===== config.mk =====
export PLATFORM = ihp-sg13g2
export DESIGN_NAME = bus_arb4
export DESIGN_NICKNAME = d
export VERILOG_FILES = /design/src/rtl/bus_arb4.sv
export SDC_FILE = /design/constraint.sdc
export NUM_CORES = 1
export LEC_CHECK = 0
export ABC_AREA = 1
export BUFFER_PORTS_ARGS = -buffer_cell sg13g2_buf_2
export CORE_MARGIN = 20
export CORE_UTILIZATION = 40
export DETAILED_ROUTE_END_ITERATION = 8
export GPL_ROUTABILITY_DRIVEN = 0
export PLACE_DENSITY = 0.61
export SYNTH_ARGS = -nofsm -noshare
export SYNTH_HDL_FRONTEND = slang
export SYNTH_SLANG_ARGS = --single-unit

===== constraint.sdc =====
create_clock -name clk -period 1.58 [get_ports clk]
set_input_delay 0.079 -clock clk [delete_from_list [all_inputs] [get_ports clk]]
set_output_delay 0.079 -clock clk [all_outputs]
set_load 0.03 [all_outputs]

===== src/rtl/bus_arb4.sv =====
// Four-source round-robin bus arbiter with registered active-low driver
// enables, a one-cycle turnaround slot and an optional hold limit.
module bus_arb4 #(
    parameter int MAXHOLD = 8
) (
    input  logic       clk,
    input  logic       reset,
    input  logic [3:0] req,
    output logic [3:0] g_,
    output logic [1:0] owner,
    output logic       busy,
    output logic       turn
);

    localparam int CW = (MAXHOLD > 1) ? $clog2(MAXHOLD) : 1;
    localparam int LIMI = (MAXHOLD == 0) ? (2 ** CW) - 1 : MAXHOLD - 1;
    localparam logic [CW-1:0] LIM = LIMI[CW-1:0];
    localparam bit LIMITED = (MAXHOLD != 0);

    typedef enum logic [1:0] {
        IDLE = 2'd0,
        OWN  = 2'd1,
        TURN = 2'd2
    } state_t;

    state_t        state_q, state_d;
    logic [1:0]    ptr_q, ptr_d;
    logic [CW-1:0] cnt_q, cnt_d;
    logic [1:0]    owner_q, owner_d;
    logic [3:0]    g_q, g_d;
    logic          busy_q, busy_d;
    logic          turn_q, turn_d;

    logic [1:0] win;
    logic [1:0] idx;
    logic       found;
    logic       others;
    logic       expired;

    // Rotating-priority scan starting at ptr_q
    always_comb begin
        win   = ptr_q;
        idx   = ptr_q;
        found = 1'b0;
        for (int i = 0; i < 4; i++) begin
            idx = ptr_q + 2'(i);
            if (!found && req[idx]) begin
                win   = idx;
                found = 1'b1;
            end
        end
    end

    assign others  = |(req & ~(4'b0001 << owner_q));
    assign expired = LIMITED && (cnt_q == LIM) && others;

    always_comb begin
        state_d = state_q;
        ptr_d   = ptr_q;
        cnt_d   = cnt_q;
        owner_d = owner_q;
        unique case (state_q)
            IDLE, TURN: begin
                if (found) begin
                    state_d = OWN;
                    owner_d = win;
                    cnt_d   = '0;
                end else begin
                    state_d = IDLE;
                end
            end
            OWN: begin
                if (!req[owner_q] || expired) begin
                    state_d = TURN;
                    ptr_d   = owner_q + 2'd1;
                end else if (cnt_q != LIM) begin
                    cnt_d = cnt_q + 1'b1;
                end
            end
            default: state_d = IDLE;
        endcase
        g_d    = (state_d == OWN) ? ~(4'b0001 << owner_d) : 4'b1111;
        busy_d = (state_d == OWN);
        turn_d = (state_d == TURN);
    end

    always_ff @(posedge clk) begin
        if (reset) begin
            state_q <= IDLE;
            ptr_q   <= '0;
            cnt_q   <= '0;
            owner_q <= '0;
            g_q     <= 4'b1111;
            busy_q  <= 1'b0;
            turn_q  <= 1'b0;
        end else begin
            state_q <= state_d;
            ptr_q   <= ptr_d;
            cnt_q   <= cnt_d;
            owner_q <= owner_d;
            g_q     <= g_d;
            busy_q  <= busy_d;
            turn_q  <= turn_d;
        end
    end

    assign g_    = g_q;
    assign owner = owner_q;
    assign busy  = busy_q;
    assign turn  = turn_q;

endmodule


==> results.sh, run 1 <==
export IMPL_core_sq_mm=0.00386
export IMPL_dp_cells=159
export IMPL_grt_usage=0.0419
export IMPL_clockBufferDepth=2
export IMPL_dieWidth_microns=104
export IMPL_portBuffers=13
export IMPL_cts_buffers=3
export IMPL_drt_pass1_iter_count=4
export IMPL_die_y_microns=104
export IMPL_grt_setup_unrepaired="false"
export IMPL_synth_cell_area_sq_mm=0.00166
export IMPL_drive_gt1_frac=0.170
export IMPL_maxSlewViolCount=0
export IMPL_period_needed_ns=1.35
export IMPL_worst_pin_slew_ns=0.177
export IMPL_dp_slack_ns=0.176
export IMPL_max_freq_ghz=0.741
export IMPL_crit_buf_inv=2
export IMPL_maxCapViolations=0
export IMPL_setup_viol=0
export IMPL_clk_latency_ns=0.18
export IMPL_antenna_found_initial=0
export IMPL_cpPeakStageDelay_ns=0.29
export IMPL_dominantRegCellSynth="dfrbpq_1"
export IMPL_design_area_sq_mm=0.00188
export IMPL_drv_fanout=0
export IMPL_p_total_mw=1.39
export IMPL_io_pins=14
export IMPL_cp_end_kind="flop"
export IMPL_period_share=0.854
export IMPL_yosys_warnings=1
export IMPL_worstSetupPathType="flop to flop"
export IMPL_cp_data_required_time_ns=1.64
export IMPL_status="finished clean"
export IMPL_slew_limit_headroom=0.930
export IMPL_antenna_cells=0
export IMPL_grt_pass1_wl_mm=5.14
export IMPL_cts_root_buf="buf_2"
export IMPL_nets=172
export IMPL_die_area_sq_mm=0.0109
export IMPL_nWellTaps=0
export IMPL_crit_slowest_cell="dfrbpq_1"
export IMPL_holdBufCountCts=0
export IMPL_cts_tree="done"
export IMPL_yosysSeqAreaShare=0.384
export IMPL_avgViaCountPerCell=5.36
export IMPL_crit_path_frequent_cell="nand2_1"
export IMPL_dp_hpwl_mm=2.42
export IMPL_clock_sinks=13
export IMPL_p_leak_nw=127
export IMPL_path_delay_family="simple AND/OR/NAND/NOR gates"
export IMPL_placed_area_sq_mm=0.00182
export IMPL_clk_pin_slew_ns=0.08
export IMPL_synth_distinct_cells=24
export IMPL_area_growth_pct=13.6
export IMPL_min_path_type="input pin to flop"
export IMPL_wl_mm=2.96
export IMPL_routedWlPerCell_microns=17.9
export IMPL_ys_seq_elements=13
export IMPL_fin_setup_tns_ns=0
export IMPL_syn_instance_count=134
export IMPL_skew_ns=0.00820
export IMPL_crit_path_max_fanout=7
export IMPL_fin_hold_ws_ns=0.0738
export IMPL_core_rowCount=16
export IMPL_grt_ovfl_total=0
export IMPL_fin_ws_ns=0.231
export IMPL_ir_worst_vdd_mv=7.31
export IMPL_power_density_mw_per_mm2=737
export IMPL_crit_chain="inv_1 > nand2_1 > nand2_1 > nor2_2 > nand2_2 > o21ai_1 > buf_2 > nand2_1 > nand2_1 > nand3_1"
export IMPL_final_util=0.487
export IMPL_drt_iter0_markers=71
export IMPL_r2r_slack_ns=0.23
export IMPL_grt_start_max_net_pins=9
export IMPL_synth_avg_cell_area_sq_um=12.4
export IMPL_h_tree_depth=1
export IMPL_arrival_ns=1.41
export IMPL_num_vias=885
export IMPL_drc=0
export IMPL_grt_pass1_vias=898
export IMPL_antenna_left=0
export IMPL_critPathLaunchType="flop"
export IMPL_finalHoldViolCount=0
export IMPL_initial_core_util=0.429
export IMPL_final_cells=165
==> state kept, by name, summed over array words and instances (netlist names) <==
name,cells
ptr_q,2
turn,1
g_,4
cnt_q,3
busy,1
owner,2
==> area by class of cell <==
type | count | area [sq um]
Fill cell | 257 | 1980
Tie cell | 13 | 94.3
Sequential cell | 13 | 639
Timing Repair Buffer | 16 | 149
Inverter | 14 | 78.0
Clock buffer | 3 | 27.2
Multi-Input combinational cell | 105 | 889
Clock inverter | 1 | 5.44
==> path summary, 6_finish.rpt <==
kind / start / end / cells after the start
worst max register to register: ptr_q[1] / g_[2] / 10
worst min register to register: cnt_q[1] / cnt_q[1] / 2
worst min-delay path: reset / owner[1] / 2
worst max-delay path: ptr_q[1] / g_[2] / 10
==> synth_stat cells, types with 2 or more instances <==
library cell	instances	area share
nor2_1	16	0.070
a21oi_1	3	0.016
a21oi_2	2	0.018
dfrbpq_1	13	0.38
nor2_2	2	0.013
nand2_2	3	0.020
nand3_1	19	0.10
o21ai_1	6	0.033
inv_1	13	0.043
nand2_1	43	0.19
==> logic make-up after synthesis <==
| logic type | count (synthesis) | synth area share |
|---|---|---|
| compound gates | 12 | 0.0734 |
| xor+xnor | 2 | 0.0175 |
| buf+inv | 15 | 0.0745 |
| flops | 13 | 0.384 |
| other cells | 1 | 0.00438 |
| simple gates | 91 | 0.446 |
==> metal layers <==
layer	vias up	global-route usage	wire, microns
Metal1	489	-	-
Metal4	2	0	79
Metal5	-	0	4
Metal2	369	0.112	1650
Metal3	25	0.0620	1230
==> power breakdown <==
part	internal (mW)	total (mW)	switching (mW)
combinational	0.239	0.675	0.436
sequential	0.554	0.602	0.0477
clock	0.0402	0.111	0.0708
total	0.833	1.39	0.555
==> worst register-to-register path: cells and delay by family, from the launching register on <==
family          cells  stage delay (ns)
flops               1             0.29
compound gates      1             0.13
buf+inv             2             0.28
simple gates        7             0.52
==> cell usage in the layout (no fill, tap or decap), types with 2 or more instances in the layout <==
master    count
nor2_1       16
nand3_1      19
dfrbpq_1     12
buf_2        17
o21ai_1       6
a21oi_1       3
tiehi        13
inv_1        14
nand2_2       3
nand2_1      43
a21oi_2       2
nor2_2        2
==> repair_timing <==
item | 4_1_cts | 5_1_grt
endpoints found under the setup margin | 0 | 7
setup buffers | 0 | 2
gates resized for setup | 0 | 1
No activity file was read; power rests on OpenSTA's default activity.
==> run 2: changes to the inputs <==
- ABC_AREA: 1 -> unset
- CORE_AREA: unset -> 20 20 83 86
- CORE_MARGIN: 20 -> unset
- CORE_UTILIZATION: 40 -> unset
- DIE_AREA: unset -> 0 0 103 106
- PLACE_DENSITY: 0.61 -> 0.56
==> run 2 against run 1 <==
Compared with the run above: die area increased by 0.26%; critical endpoint is now cnt_q[1]; worst hold slack worse by 0.026 ns; synthesized cell count decreased by 36%; register-to-register slack gained 0.20 ns; wire length is 16% lower; final cell count shrank 31%; combinational power down 81%; global-route usage shrank 0.73 points; first-iteration DRC count down 44%; sequential share of layout area grew 5.9 points; power is 49% lower; largest cell class unchanged; maximum frequency rose by 17%.
==> results.sh, run 2 <==
export IMPL_status="finished clean"
export IMPL_slew_limit_headroom=0.922
export IMPL_ir_worst_vdd_mv=3.29
export IMPL_n_fill_cell=248
export IMPL_antenna_found_initial=0
export IMPL_placed_area_sq_mm=0.00157
export IMPL_worstSetupEndpoint="cnt_q[1]"
export IMPL_synth_top_area_frac=0.457
export IMPL_drc=0
export IMPL_cts_tree="done"
export IMPL_p_sw_frac=0.216
export IMPL_dp_hpwl_mm=2.04
export IMPL_grt_pass1_wl_mm=4.13
export IMPL_worst_pin_slew_ns=0.196
export IMPL_synth_distinct_cells=28
export IMPL_arrival_ns=1.21
export IMPL_p_leak_nw=139
export IMPL_r2r_slack_ns=0.43
export IMPL_skew_ns=0.00210
export IMPL_routedWlPerCell_microns=21.7
export IMPL_dominantRegCellSynth="dfrbpq_1"
export IMPL_yosysSeqAreaShare=0.457
export IMPL_crit_slowest_cell="mux4_1"
export IMPL_ys_seq_elements=13
export IMPL_wl_metal4_microns=88
export IMPL_clk_pin_slew_ns=0.07
export IMPL_cpPeakStageDelay_ns=0.23
export IMPL_period_needed_ns=1.15
export IMPL_yosys_warnings=1
export IMPL_die_y_microns=106
export IMPL_wl_mm=2.48
export IMPL_grt_usage=0.0346
export IMPL_ys_top_cells_by_count="dfrbpq_1, nor2_1, nand2b_1"
export IMPL_cts_root_buf="buf_2"
export IMPL_dr_wl_metal3_mm=1.09
export IMPL_io_pins=14
export IMPL_crit_chain="buf_1 > mux4_1 > and3_1 > nand2_1 > xor2_1 > nor2_1"
export IMPL_max_freq_ghz=0.867
export IMPL_die_area_sq_mm=0.0109
export IMPL_dieWidth_microns=103
export IMPL_grt_setup_unrepaired="false"
export IMPL_rr_startpoint="owner[0]"
export IMPL_area_growth_pct=14.7
export IMPL_synth_cell_area_sq_mm=0.00139
export IMPL_min_path_type="input pin to flop"
export IMPL_wl_metal2_mm=1.30
export IMPL_initial_core_util=0.369
export IMPL_num_vias=667
export IMPL_seqPwrFrac=0.669
export IMPL_drt_iter0_markers=40
export IMPL_yosys_top_cells_area="dfrbpq_1, a21o_1, nand2b_1, nor2_1, nand3_1"
export IMPL_path_delay_family="simple AND/OR/NAND/NOR gates"
export IMPL_syn_instance_count=86
export IMPL_setup_viol=0
export IMPL_clockBufferDepth=2
export IMPL_h_tree_depth=1
export IMPL_antenna_cells=0
export IMPL_nets=121
export IMPL_drv_fanout=0
export IMPL_combPwrFrac=0.179
export IMPL_drt_pass1_iter_count=4
export IMPL_holdBufCountCts=0
export IMPL_worstHoldStart="reset"
export IMPL_finalHoldViolCount=0
export IMPL_multi_input_area_sq_um=662
export IMPL_avgViaCountPerCell=5.85
export IMPL_yosysMostFrequentCell="dfrbpq_1"
export IMPL_cts_buffers=3
export IMPL_power_switching_mw=0.152
export IMPL_critPathLaunchType="flop"
export IMPL_clkPwrFrac=0.152
export IMPL_portBuffers=13
export IMPL_rr_worst_depth=6
export IMPL_cp_data_required_time_ns=1.64
export IMPL_crit_path_max_fanout=7
export IMPL_internal_power_mw=0.552
export IMPL_cts_setup_buffers=0
export IMPL_synth_top_area_cell="dfrbpq_1"
export IMPL_maxCapViolations=0
export IMPL_largest_register_ffs=4
export IMPL_period_share=0.730
export IMPL_grt_ovfl_total=0
export IMPL_seqCellArea_sq_um=637
export IMPL_core_sq_mm=0.00377
export IMPL_clock_sinks=13
export IMPL_clk_latency_ns=0.17
export IMPL_nWellTaps=0
export IMPL_core_rowCount=16
export IMPL_power_density_mw_per_mm2=441
export IMPL_mostFrequentLayoutCells="buf_2, dfrbpq_1, tiehi, nor2_1, nand2b_1"
export IMPL_cts_resized=0
export IMPL_grt_start_max_net_pins=9
export IMPL_cp_depth=6
export IMPL_grt_pass1_vias=668
export IMPL_design_area_sq_mm=0.00160
export IMPL_worstReg2RegEnd="cnt_q[1]"
export IMPL_worstSetupPathType="flop to flop"
export IMPL_cp_end_kind="flop"
export IMPL_antenna_left=0
export IMPL_fin_setup_tns_ns=0
export IMPL_startpoint="owner[0]"
export IMPL_drive_gt1_frac=0.140
export IMPL_synth_avg_cell_area_sq_um=16.2
export IMPL_maxSlewViolCount=0
export IMPL_crit_buf_inv=1
export IMPL_final_common_cell="buf_2"
## run 2: changes by cell type in the layout (fill, tap and decap cells not counted), sizes merged, moves of 2 or more
| cell | delta |
|---|---|
| mux2 | +2 |
| nor2 | -9 |
| a221oi | +3 |
| nand2b | +6 |
| a21o | +6 |
| o21ai | -4 |
| nor2b | +3 |
| inv | -8 |
| nand3 | -14 |
| nand2 | -42 |
| or3 | +2 |
| nor4 | +4 |
| a21oi | -3 |
## run 2: area by class of cell
class                   count  share of cell area
multi-input cells          62               0.414
flip-flops and latches     13               0.398
repair buffers             16              0.0874
tie cells                  13              0.0590
inverters                   6              0.0204
clock buffers               3              0.0170
clock inverters             1             0.00341
## run 2: power groups by stage
stage	clock network, mW	registers [mW]	logic, mW
finish	0.107	0.472	0.126
global route	0.124	0.473	0.140
CTS	0.112	0.471	0.127
detailed placement	0	0.481	0.126
global placement	0	0.480	0.126
floorplan	0	0.493	0.0815
## run 2: logic make-up after synthesis
kind of cell / after synthesis / synth area share
AND/OR/NAND/NOR: 43 / 0.281
AO/OA/AOI/OAI: 14 / 0.120
flip-flops: 13 / 0.457
buffers and inverters: 10 / 0.0625
multiplexers: 3 / 0.0534
XOR/XNOR: 2 / 0.0208
other: 1 / 0.00521
## run 2: worst min path at each step
stage | end | slack [ns] | cells past startpoint
5_1_grt | owner[1] | 0.04 | 2
6_report | busy | 0.05 | 2
3_3_place_gp | busy | 0.24 | 2
4_1_cts | busy | 0.05 | 2
3_5_place_dp | busy | 0.23 | 2
2_1_floorplan | owner[0] | 0.25 | 3
## run 2: metrics by stage
stage / util / instances / hold WS, ns / total power [mW] / setup slack [ns]
floorplan: - / 98 / 0.249 / 0.574 / 0.436
global route: 0.424 / 114 / 0.0370 / 0.736 / 0.350
global placement: 0.415 / 110 / 0.241 / 0.606 / 0.473
finish: 0.424 / 114 / 0.0477 / 0.705 / 0.427
detailed placement: 0.415 / 110 / 0.234 / 0.607 / 0.459
CTS: 0.424 / 114 / 0.0492 / 0.710 / 0.419
## run 2: metal layers
layer   vias to the layer above  share of wire  global-route usage
Metal1                      355              -                   -
Metal2                      286           0.52              0.0975
Metal3                       26           0.44              0.0484
Metal4                        0          0.036                   0
Metal5                        -              0                   0
==> run 3: changes to the inputs <==
- clock period: 1.58 -> 1.2 ns (I/O delays scaled with it)
==> run 3 against run 2 <==
Compared with the run above: clock-buffer cell count did not move; utilization is 0.38 points higher; final cell count unchanged; wire length fell by 2.1%; clock skew up 0.0051 ns; clock power up 30%; global-route usage about the same; sequential share of layout area is 0.13 points lower; first-iteration DRC count rose by 93%; register-to-register slack worse by 0.30 ns; critical endpoint is now ptr_q[1]; largest cell class unchanged.
==> results.sh, run 3 (synthesis gave the netlist of run 2 again) <==
export IMPL_num_vias=643
export IMPL_slew_limit_headroom=0.917
export IMPL_antenna_left=0
export IMPL_min_path_type="input pin to flop"
export IMPL_fin_ws_ns=0.124
export IMPL_holdBufCountCts=0
export IMPL_clk_pin_slew_ns=0.08
export IMPL_status="finished clean"
export IMPL_worstSetupPathType="flop to flop"
export IMPL_portBuffers=13
export IMPL_period_share=0.896
export IMPL_grt_usage=0.0343
export IMPL_cp_end_kind="flop"
export IMPL_finalHoldViolCount=0
export IMPL_worst_pin_slew_ns=0.207
export IMPL_period_needed_ns=1.08
export IMPL_drive_gt1_frac=0.167
export IMPL_clk_latency_ns=0.17
export IMPL_drc=0
export IMPL_final_common_cell="buf_2"
export IMPL_placed_area_sq_mm=0.00157
export IMPL_dp_slack_ns=0.117
export IMPL_crit_slowest_cell="dfrbpq_2"
export IMPL_drt_pass1_iter_count=4
export IMPL_n_fill_cell=240
export IMPL_initial_core_util=0.369
export IMPL_die_area_sq_mm=0.0109
export IMPL_crit_chain="buf_1 > nor4_1 > or4_1 > a21o_1 > a221oi_1"
export IMPL_critPathLaunchType="flop"
export IMPL_clock_sinks=13
export IMPL_worstHoldStart="reset"
export IMPL_cts_tree="done"
export IMPL_crit_path_max_fanout=5
export IMPL_grt_ovfl_total=0
export IMPL_drt_iter0_markers=77
export IMPL_setup_viol=0
export IMPL_cpPeakStageDelay_ns=0.23
export IMPL_final_cells=114
export IMPL_hold_path_depth=2
export IMPL_ir_worst_vdd_mv=3.03
export IMPL_clockBufferDepth=2
export IMPL_max_freq_ghz=0.930
export IMPL_cts_buffers=3
export IMPL_rr_worst_depth=5
export IMPL_maxCapViolations=0
export IMPL_grt_setup_unrepaired="false"
export IMPL_area_growth_pct=15.8
export IMPL_nWellTaps=0
export IMPL_final_util=0.427
export IMPL_maxSlewViolCount=0
export IMPL_cts_setup_buffers=0
export IMPL_r2r_slack_ns=0.12
export IMPL_dieWidth_microns=103
export IMPL_crit_buf_inv=1
export IMPL_power_density_mw_per_mm2=575
export IMPL_grt_pass1_vias=683
export IMPL_die_y_microns=106
export IMPL_path_delay_family="compound AO/OA/AOI/OAI gates"
export IMPL_p_leak_nw=139
export IMPL_nets=121
export IMPL_h_tree_depth=1
export IMPL_worstReg2RegEnd="ptr_q[1]"
export IMPL_dp_cells=110
export IMPL_grt_pass1_wl_mm=4.10
export IMPL_drv_fanout=0
export IMPL_antenna_cells=0
export IMPL_dp_hpwl_mm=1.93
export IMPL_multi_input_area_sq_um=673
export IMPL_avgViaCountPerCell=5.64
export IMPL_fin_setup_tns_ns=0
export IMPL_rr_startpoint="owner[0]"
export IMPL_io_pins=14
export IMPL_seqCellArea_sq_um=640
export IMPL_arrival_ns=1.12
export IMPL_design_area_sq_mm=0.00161
export IMPL_core_rowCount=16
export IMPL_antenna_found_initial=0
export IMPL_wl_mm=2.43
export IMPL_mostFrequentLayoutCells="buf_2, tiehi, dfrbpq_1, nor2_1, nand2b_1"
export IMPL_skew_ns=0.00718
export IMPL_grt_start_max_net_pins=9
export IMPL_hold_end="ptr_q[0]"
export IMPL_core_sq_mm=0.00377
export IMPL_routedWlPerCell_microns=21.3
export IMPL_largest_register_ffs=4
export IMPL_cts_root_buf="buf_2"
export IMPL_cp_data_required_time_ns=1.24
[run 3: where the power goes]
| part | switching (mW) | internal [mW] |
|---|---|---|
| Sequential | 0.0181 | 0.606 |
| Clock | 0.0857 | 0.0528 |
| Combinational | 0.0948 | 0.0702 |
[run 3: worst max path at each step]
| stage | startpoint | endpoint | slack [ns] | cells after the start |
|---|---|---|---|---|
| after floorplan | owner[0] | ptr_q[0] | 0.06 | 6 |
| after global placement | owner[0] | busy | 0.1 | 5 |
| after detailed placement | owner[0] | g_[1] | 0.12 | 5 |
| after CTS | owner[0] | g_[1] | 0.09 | 5 |
| final | owner[0] | ptr_q[1] | 0.12 | 5 |
| after global routing | cnt_q[0] | ptr_q[1] | 0.03 | 4 |
[run 3: cell type report]
class,count,share of cell area
inverters,6,0.0202
clock buffers,3,0.0169
clock inverters,1,0.00337
flip-flops and latches,13,0.397
multi-input cells,62,0.417
tie cells,13,0.0585
repair buffers,16,0.0866
[run 3: repair_timing]
item / CTS / global route
gates resized for setup: 0 / 3
endpoints found under the setup margin: 0 / 7
hold endpoints to repair: 0 / 0
[run 3: layer usage]
layer,vias up,GRT usage,share of wire,wire length (microns)
Metal5,-,0,0,0
Metal4,0,0,0.015,37
Metal3,6,0.0507,0.45,1090
Metal2,286,0.0929,0.53,1290
Metal1,351,-,-,-
[run 3: worst reg2reg max path, stage delays in order, from the launching register on]
cell	delay, ns
dfrbpq_2	0.23
buf_1	0.13
nor4_1	0.07
or4_1	0.21
a21o_1	0.15
a221oi_1	0.15
[run 3: metrics by stage]
step	power, mW	hold WS, ns
finish	0.928	0.0448
floorplan	0.756	0.230
global placement	0.798	0.235
global route	0.973	0.0356
CTS	0.934	0.0383
detailed placement	0.798	0.237
